--- config.mk ---
export PLATFORM = asap7
export DESIGN_NAME = channel_receiver
export DESIGN_NICKNAME = d
export VERILOG_FILES = /design/src/rtl/channel_receiver.sv
export SDC_FILE = /design/constraint.sdc
export NUM_CORES = 1
export LEC_CHECK = 0
export ABC_AREA = 1
export BUFFER_PORTS_ARGS = -buffer_cell BUFx4_ASAP7_75t_R
export CORE_MARGIN = 1.5
export CORE_UTILIZATION = 55
export CORNER = WC
export DETAILED_ROUTE_END_ITERATION = 16
export HOLD_SLACK_MARGIN = 15.0
export PLACE_DENSITY = 0.76
export SYNTH_ARGS = -nofsm -noshare
export SYNTH_HDL_FRONTEND = slang
export SYNTH_SLANG_ARGS = --single-unit
--- constraint.sdc ---
# times in ps, capacitances in fF
create_clock -name i_clk -period 1560 [get_ports i_clk]
set_input_delay 0 -clock i_clk [delete_from_list [all_inputs] [get_ports i_clk]]
set_output_delay 0 -clock i_clk [all_outputs]
set_load 0.5 [all_outputs]
--- src/rtl/channel_receiver.sv ---
// channel_receiver: receive end of the channel link.
// Takes signed channel samples, removes the mean noise bias, slices each sample back to a
// signed 2-bit symbol and buffers the symbols in a circular FIFO. Also keeps link statistics.
//
// Ports:
//   i_clk          system clock, rising edge
//   i_rst_n        asynchronous active-low reset
//   i_chan_out     signed channel sample (W bits)
//   i_chan_valid   one-cycle strobe, i_chan_out valid this cycle
//   i_rx_ready     downstream accepts o_rx_data this cycle
//   o_rx_data      signed symbol at FIFO head (0 when empty)
//   o_rx_valid     FIFO non-empty
//   o_fifo_count   symbols currently buffered (0..DEPTH)
//   o_err_count    out-of-range sample count, saturating at 255
//   o_overrun      sticky: strobe arrived while busy
//   o_overflow     sticky: symbol dropped because the FIFO was full
//   o_busy         high while a sample is in flight (BIAS, SLICE, WRITE)
module channel_receiver #(
    parameter int W     = 14,
    parameter int AMP   = 600,
    parameter int BIAS  = 128,
    parameter int DEPTH = 8
) (
    input  logic                         i_clk,
    input  logic                         i_rst_n,
    input  logic signed [W-1:0]          i_chan_out,
    input  logic                         i_chan_valid,
    input  logic                         i_rx_ready,
    output logic [1:0]                   o_rx_data,
    output logic                         o_rx_valid,
    output logic [$clog2(DEPTH+1)-1:0]   o_fifo_count,
    output logic [7:0]                   o_err_count,
    output logic                         o_overrun,
    output logic                         o_overflow,
    output logic                         o_busy
);

    localparam int AW = $clog2(DEPTH);
    localparam int CW = $clog2(DEPTH + 1);

    // Decision thresholds at full W+2 precision.
    localparam logic signed [W+1:0] BiasExt      = (W+2)'(BIAS);
    localparam logic signed [W+1:0] PosHalf      = (W+2)'(AMP / 2);
    localparam logic signed [W+1:0] NegHalf      = (W+2)'(-(AMP / 2));
    localparam logic signed [W+1:0] NegThreeHalf = (W+2)'(-((3 * AMP) / 2));
    localparam logic signed [W+1:0] PosThreeHalf = (W+2)'((3 * AMP) / 2);
    localparam logic signed [W+1:0] NegFiveHalf  = (W+2)'(-((5 * AMP) / 2));

    typedef enum logic [1:0] {
        StIdle  = 2'd0,
        StBias  = 2'd1,
        StSlice = 2'd2,
        StWrite = 2'd3
    } state_e;

    state_e r_state, w_state_next;

    logic signed [W-1:0] r_x;
    logic signed [W+1:0] r_y;
    logic [1:0]          r_sym;
    logic                r_range_err;
    logic [7:0]          r_err_count;
    logic                r_overrun;
    logic                r_overflow;

    logic [1:0]          r_mem [DEPTH];
    logic [AW-1:0]       r_wr_ptr;
    logic [AW-1:0]       r_rd_ptr;
    logic [CW-1:0]       r_count;

    logic [1:0]          w_sym;
    logic                w_range_err;
    logic                w_full;
    logic                w_empty;
    logic                w_pop;
    logic                w_push_req;
    logic                w_push;

    // ---------------- FSM ----------------
    always_ff @(posedge i_clk or negedge i_rst_n) begin
        if (!i_rst_n) begin
            r_state <= StIdle;
        end else begin
            r_state <= w_state_next;
        end
    end

    always_comb begin
        w_state_next = r_state;
        unique case (r_state)
            StIdle:  if (i_chan_valid) w_state_next = StBias;
            StBias:  w_state_next = StSlice;
            StSlice: w_state_next = StWrite;
            StWrite: w_state_next = StIdle;
            default: w_state_next = StIdle;
        endcase
    end

    // ---------------- Slicer ----------------
    always_comb begin
        w_sym = 2'b00;
        if (r_y >= PosHalf) begin
            w_sym = 2'b01;
        end else if (r_y >= NegHalf) begin
            w_sym = 2'b00;
        end else if (r_y >= NegThreeHalf) begin
            w_sym = 2'b11;
        end else begin
            w_sym = 2'b10;
        end
        w_range_err = (r_y > PosThreeHalf) || (r_y < NegFiveHalf);
    end

    // ---------------- Datapath and statistics ----------------
    always_ff @(posedge i_clk or negedge i_rst_n) begin
        if (!i_rst_n) begin
            r_x         <= '0;
            r_y         <= '0;
            r_sym       <= 2'b00;
            r_range_err <= 1'b0;
            r_err_count <= 8'd0;
            r_overrun   <= 1'b0;
            r_overflow  <= 1'b0;
        end else begin
            case (r_state)
                StIdle:  if (i_chan_valid) r_x <= i_chan_out;
                StBias:  r_y <= $signed({{2{r_x[W-1]}}, r_x}) - BiasExt;
                StSlice: begin
                    r_sym       <= w_sym;
                    r_range_err <= w_range_err;
                end
                StWrite: begin
                    if (r_range_err && (r_err_count != 8'hFF)) begin
                        r_err_count <= r_err_count + 8'd1;
                    end
                end
                default: ;
            endcase
            // A strobe during a busy state is dropped; the in-flight sample continues.
            if (i_chan_valid && (r_state != StIdle)) begin
                r_overrun <= 1'b1;
            end
            if (w_push_req && !w_push) begin
                r_overflow <= 1'b1;
            end
        end
    end

    // ---------------- Output FIFO ----------------
    assign w_full     = (r_count == CW'(DEPTH));
    assign w_empty    = (r_count == '0);
    assign w_pop      = !w_empty && i_rx_ready;
    assign w_push_req = (r_state == StWrite);
    // When full, a push is only possible if the head leaves on the same edge.
    assign w_push     = w_push_req && (!w_full || w_pop);

    always_ff @(posedge i_clk) begin
        if (w_push) begin
            r_mem[r_wr_ptr] <= r_sym;
        end
    end

    always_ff @(posedge i_clk or negedge i_rst_n) begin
        if (!i_rst_n) begin
            r_wr_ptr <= '0;
            r_rd_ptr <= '0;
            r_count  <= '0;
        end else begin
            if (w_push) r_wr_ptr <= r_wr_ptr + AW'(1);
            if (w_pop)  r_rd_ptr <= r_rd_ptr + AW'(1);
            if (w_push && !w_pop) begin
                r_count <= r_count + CW'(1);
            end else if (!w_push && w_pop) begin
                r_count <= r_count - CW'(1);
            end
        end
    end

    assign o_rx_valid   = !w_empty;
    assign o_rx_data    = w_empty ? 2'b00 : r_mem[r_rd_ptr];
    assign o_fifo_count = r_count;
    assign o_err_count  = r_err_count;
    assign o_overrun    = r_overrun;
    assign o_overflow   = r_overflow;
    assign o_busy       = (r_state != StIdle);

endmodule

Word level (Yosys, flattened, before mapping)
Memories as Yosys holds them, arrays and structs flattened.
Cells that the tools add are included.
Widths: inputs -> output; s select.
{"block": "totals", "register_bits": 55, "ram_bits": 16, "inputBits": 18, "output_inout_bits": 18, "elab_cells": 58, "n_memories": 1}
{"memory": "r_mem", "depth": 8, "width": 2, "read_ports": 1, "rd_clocked_by_memory_dff": 0, "wr": 1, "line_no": "66", "source": "logic [1:0] r_mem [DEPTH];"}
{"block": "classes", "addsub": 6, "n_lt_le_gt_ge": 5, "eq_ne": 6, "muxes": 10, "n_reduce_logical": 19}
{"operator": "$ge 16x10->1 const B", "count": 2}
{"operator": "$ge 16x11->1 const B", "count": 1}
{"operator": "$gt 16x11->1 const B", "count": 1}
{"operator": "$lt 16x12->1 const B", "count": 1}
{"operator": "$sub 14x9->15 const B", "count": 1}
{"operator": "$add 8x1->8 const B", "count": 1}
{"operator": "$mux 2", "count": 4}
{"operator": "$mux 4", "count": 2}
{"operator": "$ne 8x8->1 const B", "count": 1}
{"operator": "$pmux 2 s4", "count": 1}
{"operator": "$logic_and 1x1->1", "count": 7}
{"operator": "$add 3x1->3 const B", "count": 2}
{"operator": "$add 4x1->4 const B", "count": 1}
{"operator": "$eq 2x2->1 const B", "count": 2}
{"operator": "$eq 4x4->1 const B", "count": 1}
{"operator": "$logic_not 1->1", "count": 4}
{"operator": "$logic_not 4->1", "count": 1}
{"operator": "$reduce_and 2->1", "count": 2}
{"operator": "$reduce_bool 2->1", "count": 2}
{"operator": "$sub 4x1->4 const B", "count": 1}
{"operator": "$mux 1", "count": 3}
{"operator": "$eq 2x1->1 const B", "count": 1}
{"operator": "$logic_not 2->1", "count": 1}
{"operator": "$logic_or 1x1->1", "count": 2}
{"operator": "$ne 2x2->1 const B", "count": 1}

Longest topological paths before layout
Gate-level depths: netlist (run 1).
{"block": "logic_depth", "depth_word": 9, "depth_mapped": 11, "mapped_depth_nobuf": 11}

Least setup slack after synthesis (run 1)
OpenSTA, ideal clock, no wires.
{"block": "synth_timing", "path_type": "flip-flop to flip-flop", "startpoint": "reg r_count[1] (netlist: o_fifo_count[1])", "endpoint": "reg r_count[2] (netlist: o_fifo_count[2])", "setup_ps": 36.2, "arrival_time_ps": 478.5, "required_ps": 1523.8, "path_slack_ps": 1045.3, "path_stages_with_launch": 12, "path_buffers": 0, "period_less_slack_ps": 514.7, "path_cell_list": "DFFASRHQNx1 > NAND2x1 > NOR2x1 > NOR2x2 > INVx1 > NAND2x1 > INVx1 > FAx1 > INVx1 > AOI21x1 > OAI21x1 > NAND2x1"}
{"block": "synth_between", "elab_chain_len": 8, "word_cells_on_any_way": 16, "cone_classes": "add/sub (2); eq/ne (1); mux (2); reduce/logical (11)"}
{"item": "start: declaration", "line_no": "69", "source": "logic [CW-1:0] r_count;"}
{"item": "start signal: assignment", "line_no": "172", "source": "r_count <= r_count + CW'(1);"}
{"item": "start signal: assignment", "line_no": "174", "source": "r_count <= r_count - CW'(1);"}
{"item": "parallel branches: the longest is 8 deep, another holds $sub 4x1->4"}
Parallel ways; which one is timed is not known. The select of a mux whose other input is x is not followed.
A chain may end at the register's enable or synchronous reset.

Final worst setup path (run 1)
Ends and elaborated chain as after synthesis.

==> flow_summary.toml, run 1 <==
[drt]
ant_nets = 0
dr_wl_m3_um = 470
wl_um = 911
route.vias.total = 3852
drcViolationCount = 0
drt-m2-wl_um = 358
wl_m4_um = 69
drt_first_pass_iters = 2
vias_per_cell = 6.057
wl_per_cell_um = 1.432
drtIter0Drc = 54

[critical_path]
worstPathCellList = "NAND2x1 > NOR2x1 > NOR2x2 > INVx1 > NAND2x1 > INVx1 > FAx1 > INVx1 > AOI21x1 > OAI21x1 > NAND2x1"
crit_fanout = 7
crit_path_end_kind = "register"
start_kind = "register"
worstSetupPathType = "register to register"
cp_slowest_cell = "DFFASRHQNx1"
required_ps = 1629
max_stage_delay_ps = 137
crit_arrival_ps = 628

[global_route]
gr-total-overflow = 0
grt_pass1_wl_um = 1581
grt_pass1_vias = 3633
grt_start_max_net_pins = 55
grtUsageTotal_pct = 6.999

[placed_design]
hpwl_um = 639.6
dp.cells = 552
port_buffers = 35
placed_area_um2 = 62.99
place_congestion = 0.5463

[synth]
synth-seq-cells = 70
netlist_area_um2 = 55.89
yosys_warnings = 1
syn_avg_cell_area_um2 = 0.1390
synth.distinct_cells = 29
syn_inst = 402
seq_area_frac_synth_pct = 44.98

[layout]
nets = 578
syn_to_final_growth_pct = 24.65
diodes = 0
utilization_pct = 71.36
drive_gt1_share_pct = 31.38
fin_area_um2 = 69.66
stdcell_count = 636

[timing]
fin_skew_ps = 10.01
rsz0062_at_grt = "false"
tightest_slew_ps = 188.9
finalSetupTns_ps = 0
setup_violations = 0
finalMaxSlewViolations = 0
period_minus_slack_ps = 559.4
hold_violations = 0
whs_ps = 26.25
slew_headroom_pct = 40.96
period_share_pct = 35.86
maxClockFrequency_mhz = 1788

[floorplanning]
die_area_um2 = 171.1
chipHeight_um = 13.08
start_util_pct = 57.24
die_w_um = 13.08
io-pin-count = 36
rows = 36
core_area_um2 = 97.63

[clock_network]
clock_path_buffers = 2
cts_tree = "built"
numCtsBuffers = 9
clk-insertion-delay-late_ps = 97
cts_sinks = 70
cts_max_level = 3
clockRootBuffer = "BUFx2"
holdBufCountCts = 57
clkTransAtPathRegs_ps = 55
postCtsSetupBuffers = 0

[power]
ir_worst_vdd_uv = 1331
leakage_nw = 661.0
p_per_area_nw_per_um2 = 3394

[flow_run]
maxCapViolCount = 0

[min_path]
min_path_type = "input pin to asynchronous set/reset pin"

[status]
status = "completed"
## where the power goes
part	switching, W	leakage, nW	internal (W)	total [W]
sequential	0.0000229	183	0.0000721	0.0000952
clock	0.0000149	26.8	0.0000122	0.0000272
combinational	0.0000543	451	0.0000593	0.000114
## registers in the layout, indices dropped and copies added (netlist names)
signal        count
r_mem            16
r_y              15
r_x              14
o_err_count       8
o_fifo_count      4
r_rd_ptr          3
r_wr_ptr          3
r_state           2
r_sym             2
o_overflow        1
o_overrun         1
r_range_err       1
## cell families after synthesis
kind of cell / count (synthesis) / share of synthesized area [%]
AOI/OAI and AO/OA: 104 / 19.93
xor gates and xnor gates: 17 / 4.879
other: 1 / 0.07827
adders and majority gates: 1 / 0.3652
DFF: 70 / 44.98
buffers and inverters: 66 / 6.209
and+or+nand+nor: 143 / 23.56
## cells in the mapped netlist
cell type | count | area share (%)
XOR2x2 | 13 | 3.7
NOR3x1 | 3 | 0.86
OR3x1 | 22 | 3.4
DFFHQNx1 | 16 | 8.3
INVx4 | 1 | 0.16
BUFx6f | 2 | 0.52
OR2x2 | 1 | 0.16
NOR2x1 | 33 | 5.2
AND3x1 | 6 | 0.94
FAx1 | 1 | 0.37
NOR2x2 | 2 | 0.52
BUFx2 | 9 | 1.2
AO31x2 | 1 | 0.42
NAND3x1 | 4 | 1.1
AOI221x1 | 3 | 1.1
OAI22x1 | 1 | 0.26
AOI21x1 | 13 | 2.7
BUFx3 | 1 | 0.16
AO21x1 | 38 | 5.9
AND2x2 | 12 | 1.9
INVx1 | 51 | 4.0
DFFASRHQNx1 | 54 | 37
OAI21x1 | 28 | 5.8
INVx2 | 2 | 0.21
NAND2x1 | 58 | 9.1
AND4x1 | 2 | 0.37
TIEHIx1 | 1 | 0.078
OA21x2 | 20 | 3.7
XNOR2x2 | 4 | 1.1
## path summary, 6_finish.rpt
check                                       startpoint                     endpoint  slack (ps)  cells after the start
max reg2reg                o_fifo_count[1]$_DFFE_PN0P_  o_fifo_count[2]$_DFFE_PN0P_        1001                     11
min reg2reg                         r_x[2]$_DFFE_PN0P_           r_y[2]$_DFFE_PN0P_          80                      1
min in group i_clk                          i_rx_ready       o_overflow$_DFFE_PN0P_          29                      6
max in group asynchronous                      i_rst_n      r_wr_ptr[0]$_DFFE_PN0P_        1474                      6
min                                            i_rst_n  o_fifo_count[3]$_DFFE_PN0P_          26                      6
max                        o_fifo_count[1]$_DFFE_PN0P_  o_fifo_count[2]$_DFFE_PN0P_        1001                     11
## per-layer routing
metal  GRT usage (%)  share of wire [%]
M2             15.49                 39
M3             14.75                 52
M4             2.571                7.6
M5             1.212                1.5
M6                 0                  0
M7                 0                  0
## critical path: cells and delay by family (launching register included)
kind,cells,cell delay [ps]
AOI/OAI and AO/OA,2,49
adders and majority gates,1,36
buffers and inverters,3,107
DFF,1,137
and+or+nand+nor,5,201
## metrics by stage
step                      setup slack, ps  total power, W
after global placement               1025       0.0002022
after floorplan                      1045       0.0001875
after global routing                968.9       0.0002472
after CTS                           998.3       0.0002366
final                                1001       0.0002365
after detailed placement             1009       0.0002041
## area by class of cell
class / instances / area, um2
Fill cell: 515 / 27.96
Inverter: 54 / 2.435
Timing Repair Buffer: 105 / 8.777
Clock buffer: 13 / 1.341
Tie cell: 54 / 2.362
Sequential cell: 70 / 25.14
Tap cell: 72 / 2.100
Clock inverter: 3 / 0.2770
Multi-Input combinational cell: 265 / 27.24
## placed cells by master, fill, tap and decap left out, drive strengths merged, types with 2 or more instances in the layout
cell type,instances
AND2,12
AND4,2
OA21,20
NOR2,35
NOR3,3
BUF,118
OR3,22
AOI21,13
AND3,6
OAI21,28
AOI221,3
INV,57
NAND2,58
DFFASRHQN,54
TIEHI,54
DFFHQN,16
XNOR2,4
XOR2,13
NAND3,4
AO21,38
Note: power is estimated with default switching activity, not from simulation.
==> inputs of run 2 (changes only) <==
clock period = 560 ps   (was 1560 ps; I/O delays follow)
==> run 2 against run 1 <==
Effect of this change:
- fmax up 6.4%
- global-route usage increased by 0.22 points
- via count fell by 0.13%
- combinational power rose to 2.8 times the previous value
- clock skew down 0.51 ps
- final area about the same
- die area is the same
- sequential cell count unchanged
- first-iteration DRC count grew 52%
- hold slack got worse by 0.26 ps
- count of clock-buffer cells in the layout shrank 3
- sequential power rose to 2.7 times the previous value
- critical path type unchanged
- largest cell class unchanged
==> flow_summary.toml, run 2 (synthesized netlist as in run 1, its figures left out) <==
[status]
status = "completed"

[drt]
drt-m2-wl_um = 350
vias_per_cell = 6.020
wl_m4_um = 76
wl_per_cell_um = 1.460
drt_first_pass_iters = 4
drcViolationCount = 0
ant_nets = 0
wl_um = 933
dr_wl_m3_um = 485
route.vias.total = 3847
drtIter0Drc = 82

[floorplanning]
die_w_um = 13.08
rows = 36
chipHeight_um = 13.08
die_area_um2 = 171.1
core_area_um2 = 97.63
start_util_pct = 57.24
io-pin-count = 36

[timing]
tightest_slew_ps = 149.4
period_minus_slack_ps = 525.8
maxClockFrequency_mhz = 1902
period_share_pct = 93.90
setup_violations = 0
rsz0062_at_grt = "false"
finalMaxSlewViolations = 0
fin_skew_ps = 9.505
hold_violations = 0
slew_headroom_pct = 53.31
finalSetupTns_ps = 0
whs_ps = 25.99

[clock_network]
cts_tree = "built"
clock_path_buffers = 2
postCtsSetupBuffers = 0
cts_sinks = 70
cts_max_level = 3
clk-insertion-delay-late_ps = 99
clkTransAtPathRegs_ps = 60
clockRootBuffer = "BUFx2"
numCtsBuffers = 9
holdBufCountCts = 67

[layout]
top_register = "r_mem"
largest_reg_flops = 16
final.fill_count = 483
final_cell_mix = "80 x BUFx2, 58 x NAND2x1, 54 x DFFASRHQNx1, 54 x TIEHIx1, 51 x INVx1"
final_common_cell = "BUFx2"
diodes = 0
largestRegisters = "r_mem: 16 flops, r_y: 15 flops, r_x: 14 flops"
nets = 581
syn_to_final_growth_pct = 24.68
seq_area_um2 = 25.14
drive_gt1_share_pct = 31.75
multiInputGateArea_um2 = 27.24

[power]
p_total_w = 0.0006522
swShare_pct = 39.92
intPower_w = 0.0003912
p_per_area_nw_per_um2 = 9361
clkPwrFrac_pct = 10.4
ir_worst_vdd_uv = 4432
p_comb_share_pct = 49.5
leakage_nw = 659.2
p_seq_share_pct = 40.0
p_sw_w = 0.0002604

[critical_path]
required_ps = 631
crit_arrival_ps = 597
crit_fanout = 5
crit_path_end_kind = "register"
r2r_cells = 10
start_kind = "register"
worstSetupPathType = "register to register"
r2r_slack_ps = 34
r2r_start = "o_fifo_count[0]$_DFFE_PN0P_"
r2r-end = "o_fifo_count[2]$_DFFE_PN0P_"

[global_route]
grtUsageTotal_pct = 7.217
grt_start_max_net_pins = 55
grt_pass1_vias = 3720
grt_pass1_wl_um = 1611
gr-total-overflow = 0

[placed_design]
hpwl_um = 637.2
port_buffers = 35
place_congestion = 0.5422

[min_path]
min_path_type = "input pin to asynchronous set/reset pin"

[flow_run]
maxCapViolCount = 0
==> run 2: changes by cell type in the layout (fill, tap and decap cells not counted), sizes merged <==
cell  delta
INV      +3
==> run 2: cell type report <==
class	instances	area share, %
repair buffers	108	12.93
multi-input cells	265	39.09
inverters	54	3.494
clock buffers	10	1.235
flip-flops and latches	70	36.07
clock inverters	6	0.7742
tie cells	54	3.390
well taps	72	3.013
==> run 2: metal layers <==
metal | part of all wire, % | global-route usage (%)
M7 | 0 | 0
M3 | 52 | 15.31
M4 | 8.1 | 2.665
M6 | 0 | 0
M2 | 38 | 15.19
M5 | 2.1 | 1.964
==> run 2: worst max-delay path by stage <==
| stage | from | end | slack (ps) | cells after the start |
|---|---|---|---|---|
| finish | o_fifo_count[0]$_DFFE_PN0P_ | o_fifo_count[2]$_DFFE_PN0P_ | 34 | 10 |
| global route | o_fifo_count[0]$_DFFE_PN0P_ | o_fifo_count[2]$_DFFE_PN0P_ | 13 | 10 |
| CTS | o_fifo_count[0]$_DFFE_PN0P_ | o_fifo_count[2]$_DFFE_PN0P_ | 34 | 10 |
| detailed placement | o_fifo_count[0]$_DFFE_PN0P_ | o_fifo_count[2]$_DFFE_PN0P_ | 49 | 10 |
| global placement | o_fifo_count[0]$_DFFE_PN0P_ | o_fifo_count[2]$_DFFE_PN0P_ | 59 | 10 |
| floorplan | o_fifo_count[1]$_DFFE_PN0P_ | o_fifo_count[2]$_DFFE_PN0P_ | 45 | 11 |
==> run 2: stage by stage <==
step           util, %  worst slack [ps]  cells  instance area, um2
2_1_floorplan        -             45.30    455               58.20
3_3_place_gp     64.76             58.54    555               63.22
3_5_place_dp     64.76             48.93    555               63.22
4_1_cts          71.30             34.17    638               69.60
5_1_grt          71.37             12.68    639               69.68
6_report         71.37             34.18    639               69.68
==> run 2: power groups by stage <==
stage | clock network, W | logic [W] | registers [W]
floorplan | 0 | 0.000271 | 0.000250
global placement | 0 | 0.000299 | 0.000265
detailed placement | 0 | 0.000303 | 0.000266
CTS | 0.0000689 | 0.000322 | 0.000262
global route | 0.0000728 | 0.000341 | 0.000267
finish | 0.0000680 | 0.000323 | 0.000261
==> run 2: critical path, stage by stage (launching register included) <==
cell and delay, ps:
DFFASRHQNx1 130, NAND2x1 46, NOR2x1 37, AOI21x1 51, NAND2x1 42, INVx1 29, FAx1 29, INVx1 40
AND3x1 49, OAI21x1 19, NAND2x1 22
==> inputs of run 3 (changes only) <==
CORE_MARGIN = 1.2   (was 1.5)
SKIP_LAST_GASP = 1   (was not set)
==> run 3 against run 2 <==
Effect of this change:
- sequential cell count unchanged
- final area down 0.31%
- critical path type unchanged
- largest power group unchanged
- sequential share of layout area rose by 0.11 points
- routed wire length shrank 0.64%
- worst setup slack improved by 7.7 ps
==> flow_summary.toml, run 3 (synthesized netlist as in run 1, its figures left out) <==
[global_route]
grt_start_max_net_pins = 55
gr-total-overflow = 0
grt_pass1_vias = 3677
grtUsageTotal_pct = 7.827
grt_pass1_wl_um = 1601

[critical_path]
required_ps = 628
crit_fanout = 5
worstSetupPathType = "register to register"
start_kind = "register"
crit_path_end_kind = "register"
crit_arrival_ps = 586

[drt]
drtIter0Drc = 103
vias_per_cell = 5.961
wl_per_cell_um = 1.460
wl_um = 927
drt_first_pass_iters = 3
drt-m2-wl_um = 349
wl_m4_um = 72
route.vias.total = 3785
drcViolationCount = 0
dr_wl_m3_um = 488
ant_nets = 0

[floorplanning]
io-pin-count = 36
die_w_um = 12.48
core_area_um2 = 97.10
rows = 36
chipHeight_um = 12.48
start_util_pct = 57.55
die_area_um2 = 155.8

[placed_design]
place_congestion = 0.5278
hpwl_um = 649
placed_area_um2 = 63.22
port_buffers = 35

[flow_run]
maxCapViolCount = 0

[layout]
diodes = 0
top_register = "r_mem"
fin_area_um2 = 69.46
drive_gt1_share_pct = 31.26
final_cell_mix = "77 x BUFx2, 58 x NAND2x1, 54 x DFFASRHQNx1, 54 x TIEHIx1, 51 x INVx1"
final_common_cell = "BUFx2"
largest_reg_flops = 16
nets = 577
largestRegisters = "r_mem: 16 flops, r_y: 15 flops, r_x: 14 flops"
syn_to_final_growth_pct = 24.29

[timing]
rsz0062_at_grt = "false"
period_share_pct = 92.52
slew_headroom_pct = 54.30
tightest_slew_ps = 146.2
finalSetupTns_ps = 0
maxClockFrequency_mhz = 1930
fin_skew_ps = 12.04
period_minus_slack_ps = 518.1
setup_violations = 0
whs_ps = 21.62
finalMaxSlewViolations = 0
hold_violations = 0

[power]
p_per_area_nw_per_um2 = 9413
leakage_nw = 657.0
ir_worst_vdd_uv = 3545

[clock_network]
cts_tree = "built"
cts_sinks = 70
clockRootBuffer = "BUFx2"
clk-insertion-delay-late_ps = 99
holdBufCountCts = 58
cts_max_level = 3
clkTransAtPathRegs_ps = 53
numCtsBuffers = 9
postCtsSetupBuffers = 0
clock_path_buffers = 2

[status]
status = "completed"

[min_path]
min_path_type = "input pin to register"
## run 3: power breakdown
group,leakage [nW],switching (W),internal [W]
registers,183,0.0000605,0.000201
logic,451,0.000155,0.000167
clock network,23.2,0.0000418,0.0000286
## run 3: layout make-up
class / count / area, um2
repair buffers: 104 / 8.719
clock inverters: 4 / 0.3353
flip-flops and latches: 70 / 25.14
well taps: 72 / 2.100
inverters: 54 / 2.435
tie cells: 54 / 2.362
multi-input cells: 265 / 27.24
fillers: 524 / 27.64
clock buffers: 12 / 1.137
## run 3: critical path, stage by stage (launching register included)
cell	delay, ps
DFFASRHQNx1	127
NAND2x1	47
NOR2x1	38
AOI21x1	51
NAND2x1	42
INVx1	29
FAx1	29
INVx1	40
AND3x1	49
OAI21x1	17
NAND2x1	20
## run 3: worst paths after layout
| path | from | endpoint | slack, ps | cells past startpoint |
|---|---|---|---|---|
| worst max-delay path | o_fifo_count[0]$_DFFE_PN0P_ | o_fifo_count[2]$_DFFE_PN0P_ | 42 | 10 |
| worst min-delay path | i_chan_out[13] | r_x[13]$_DFFE_PN0P_ | 22 | 5 |
| worst max register to register | o_fifo_count[0]$_DFFE_PN0P_ | o_fifo_count[2]$_DFFE_PN0P_ | 42 | 10 |
| worst min register to register | r_x[3]$_DFFE_PN0P_ | r_y[3]$_DFFE_PN0P_ | 81 | 1 |
| max in group asynchronous | i_rst_n | r_x[13]$_DFFE_PN0P_ | 475 | 6 |
| min in group asynchronous | i_rst_n | r_wr_ptr[2]$_DFFE_PN0P_ | 25 | 6 |
## run 3: stage by stage
step	std cells	worst slack [ps]	utilization [%]	total power [W]
finish	635	41.92	71.53	0.0006538
floorplan	455	45.30	-	0.0005213
global placement	555	58.71	65.11	0.0005644
global route	635	16.69	71.53	0.0006839
detailed placement	555	50.91	65.11	0.0005695
CTS	629	40.89	71.08	0.0006549
## run 3: per-layer routing
layer	GRT usage [%]	up-vias	share of wire, %
M1	-	1549	-
M2	16.71	2063	38
M3	16.87	153	53
M4	2.946	20	7.8
M5	1.478	0	1.7
M6	0	0	0
M7	0	-	0
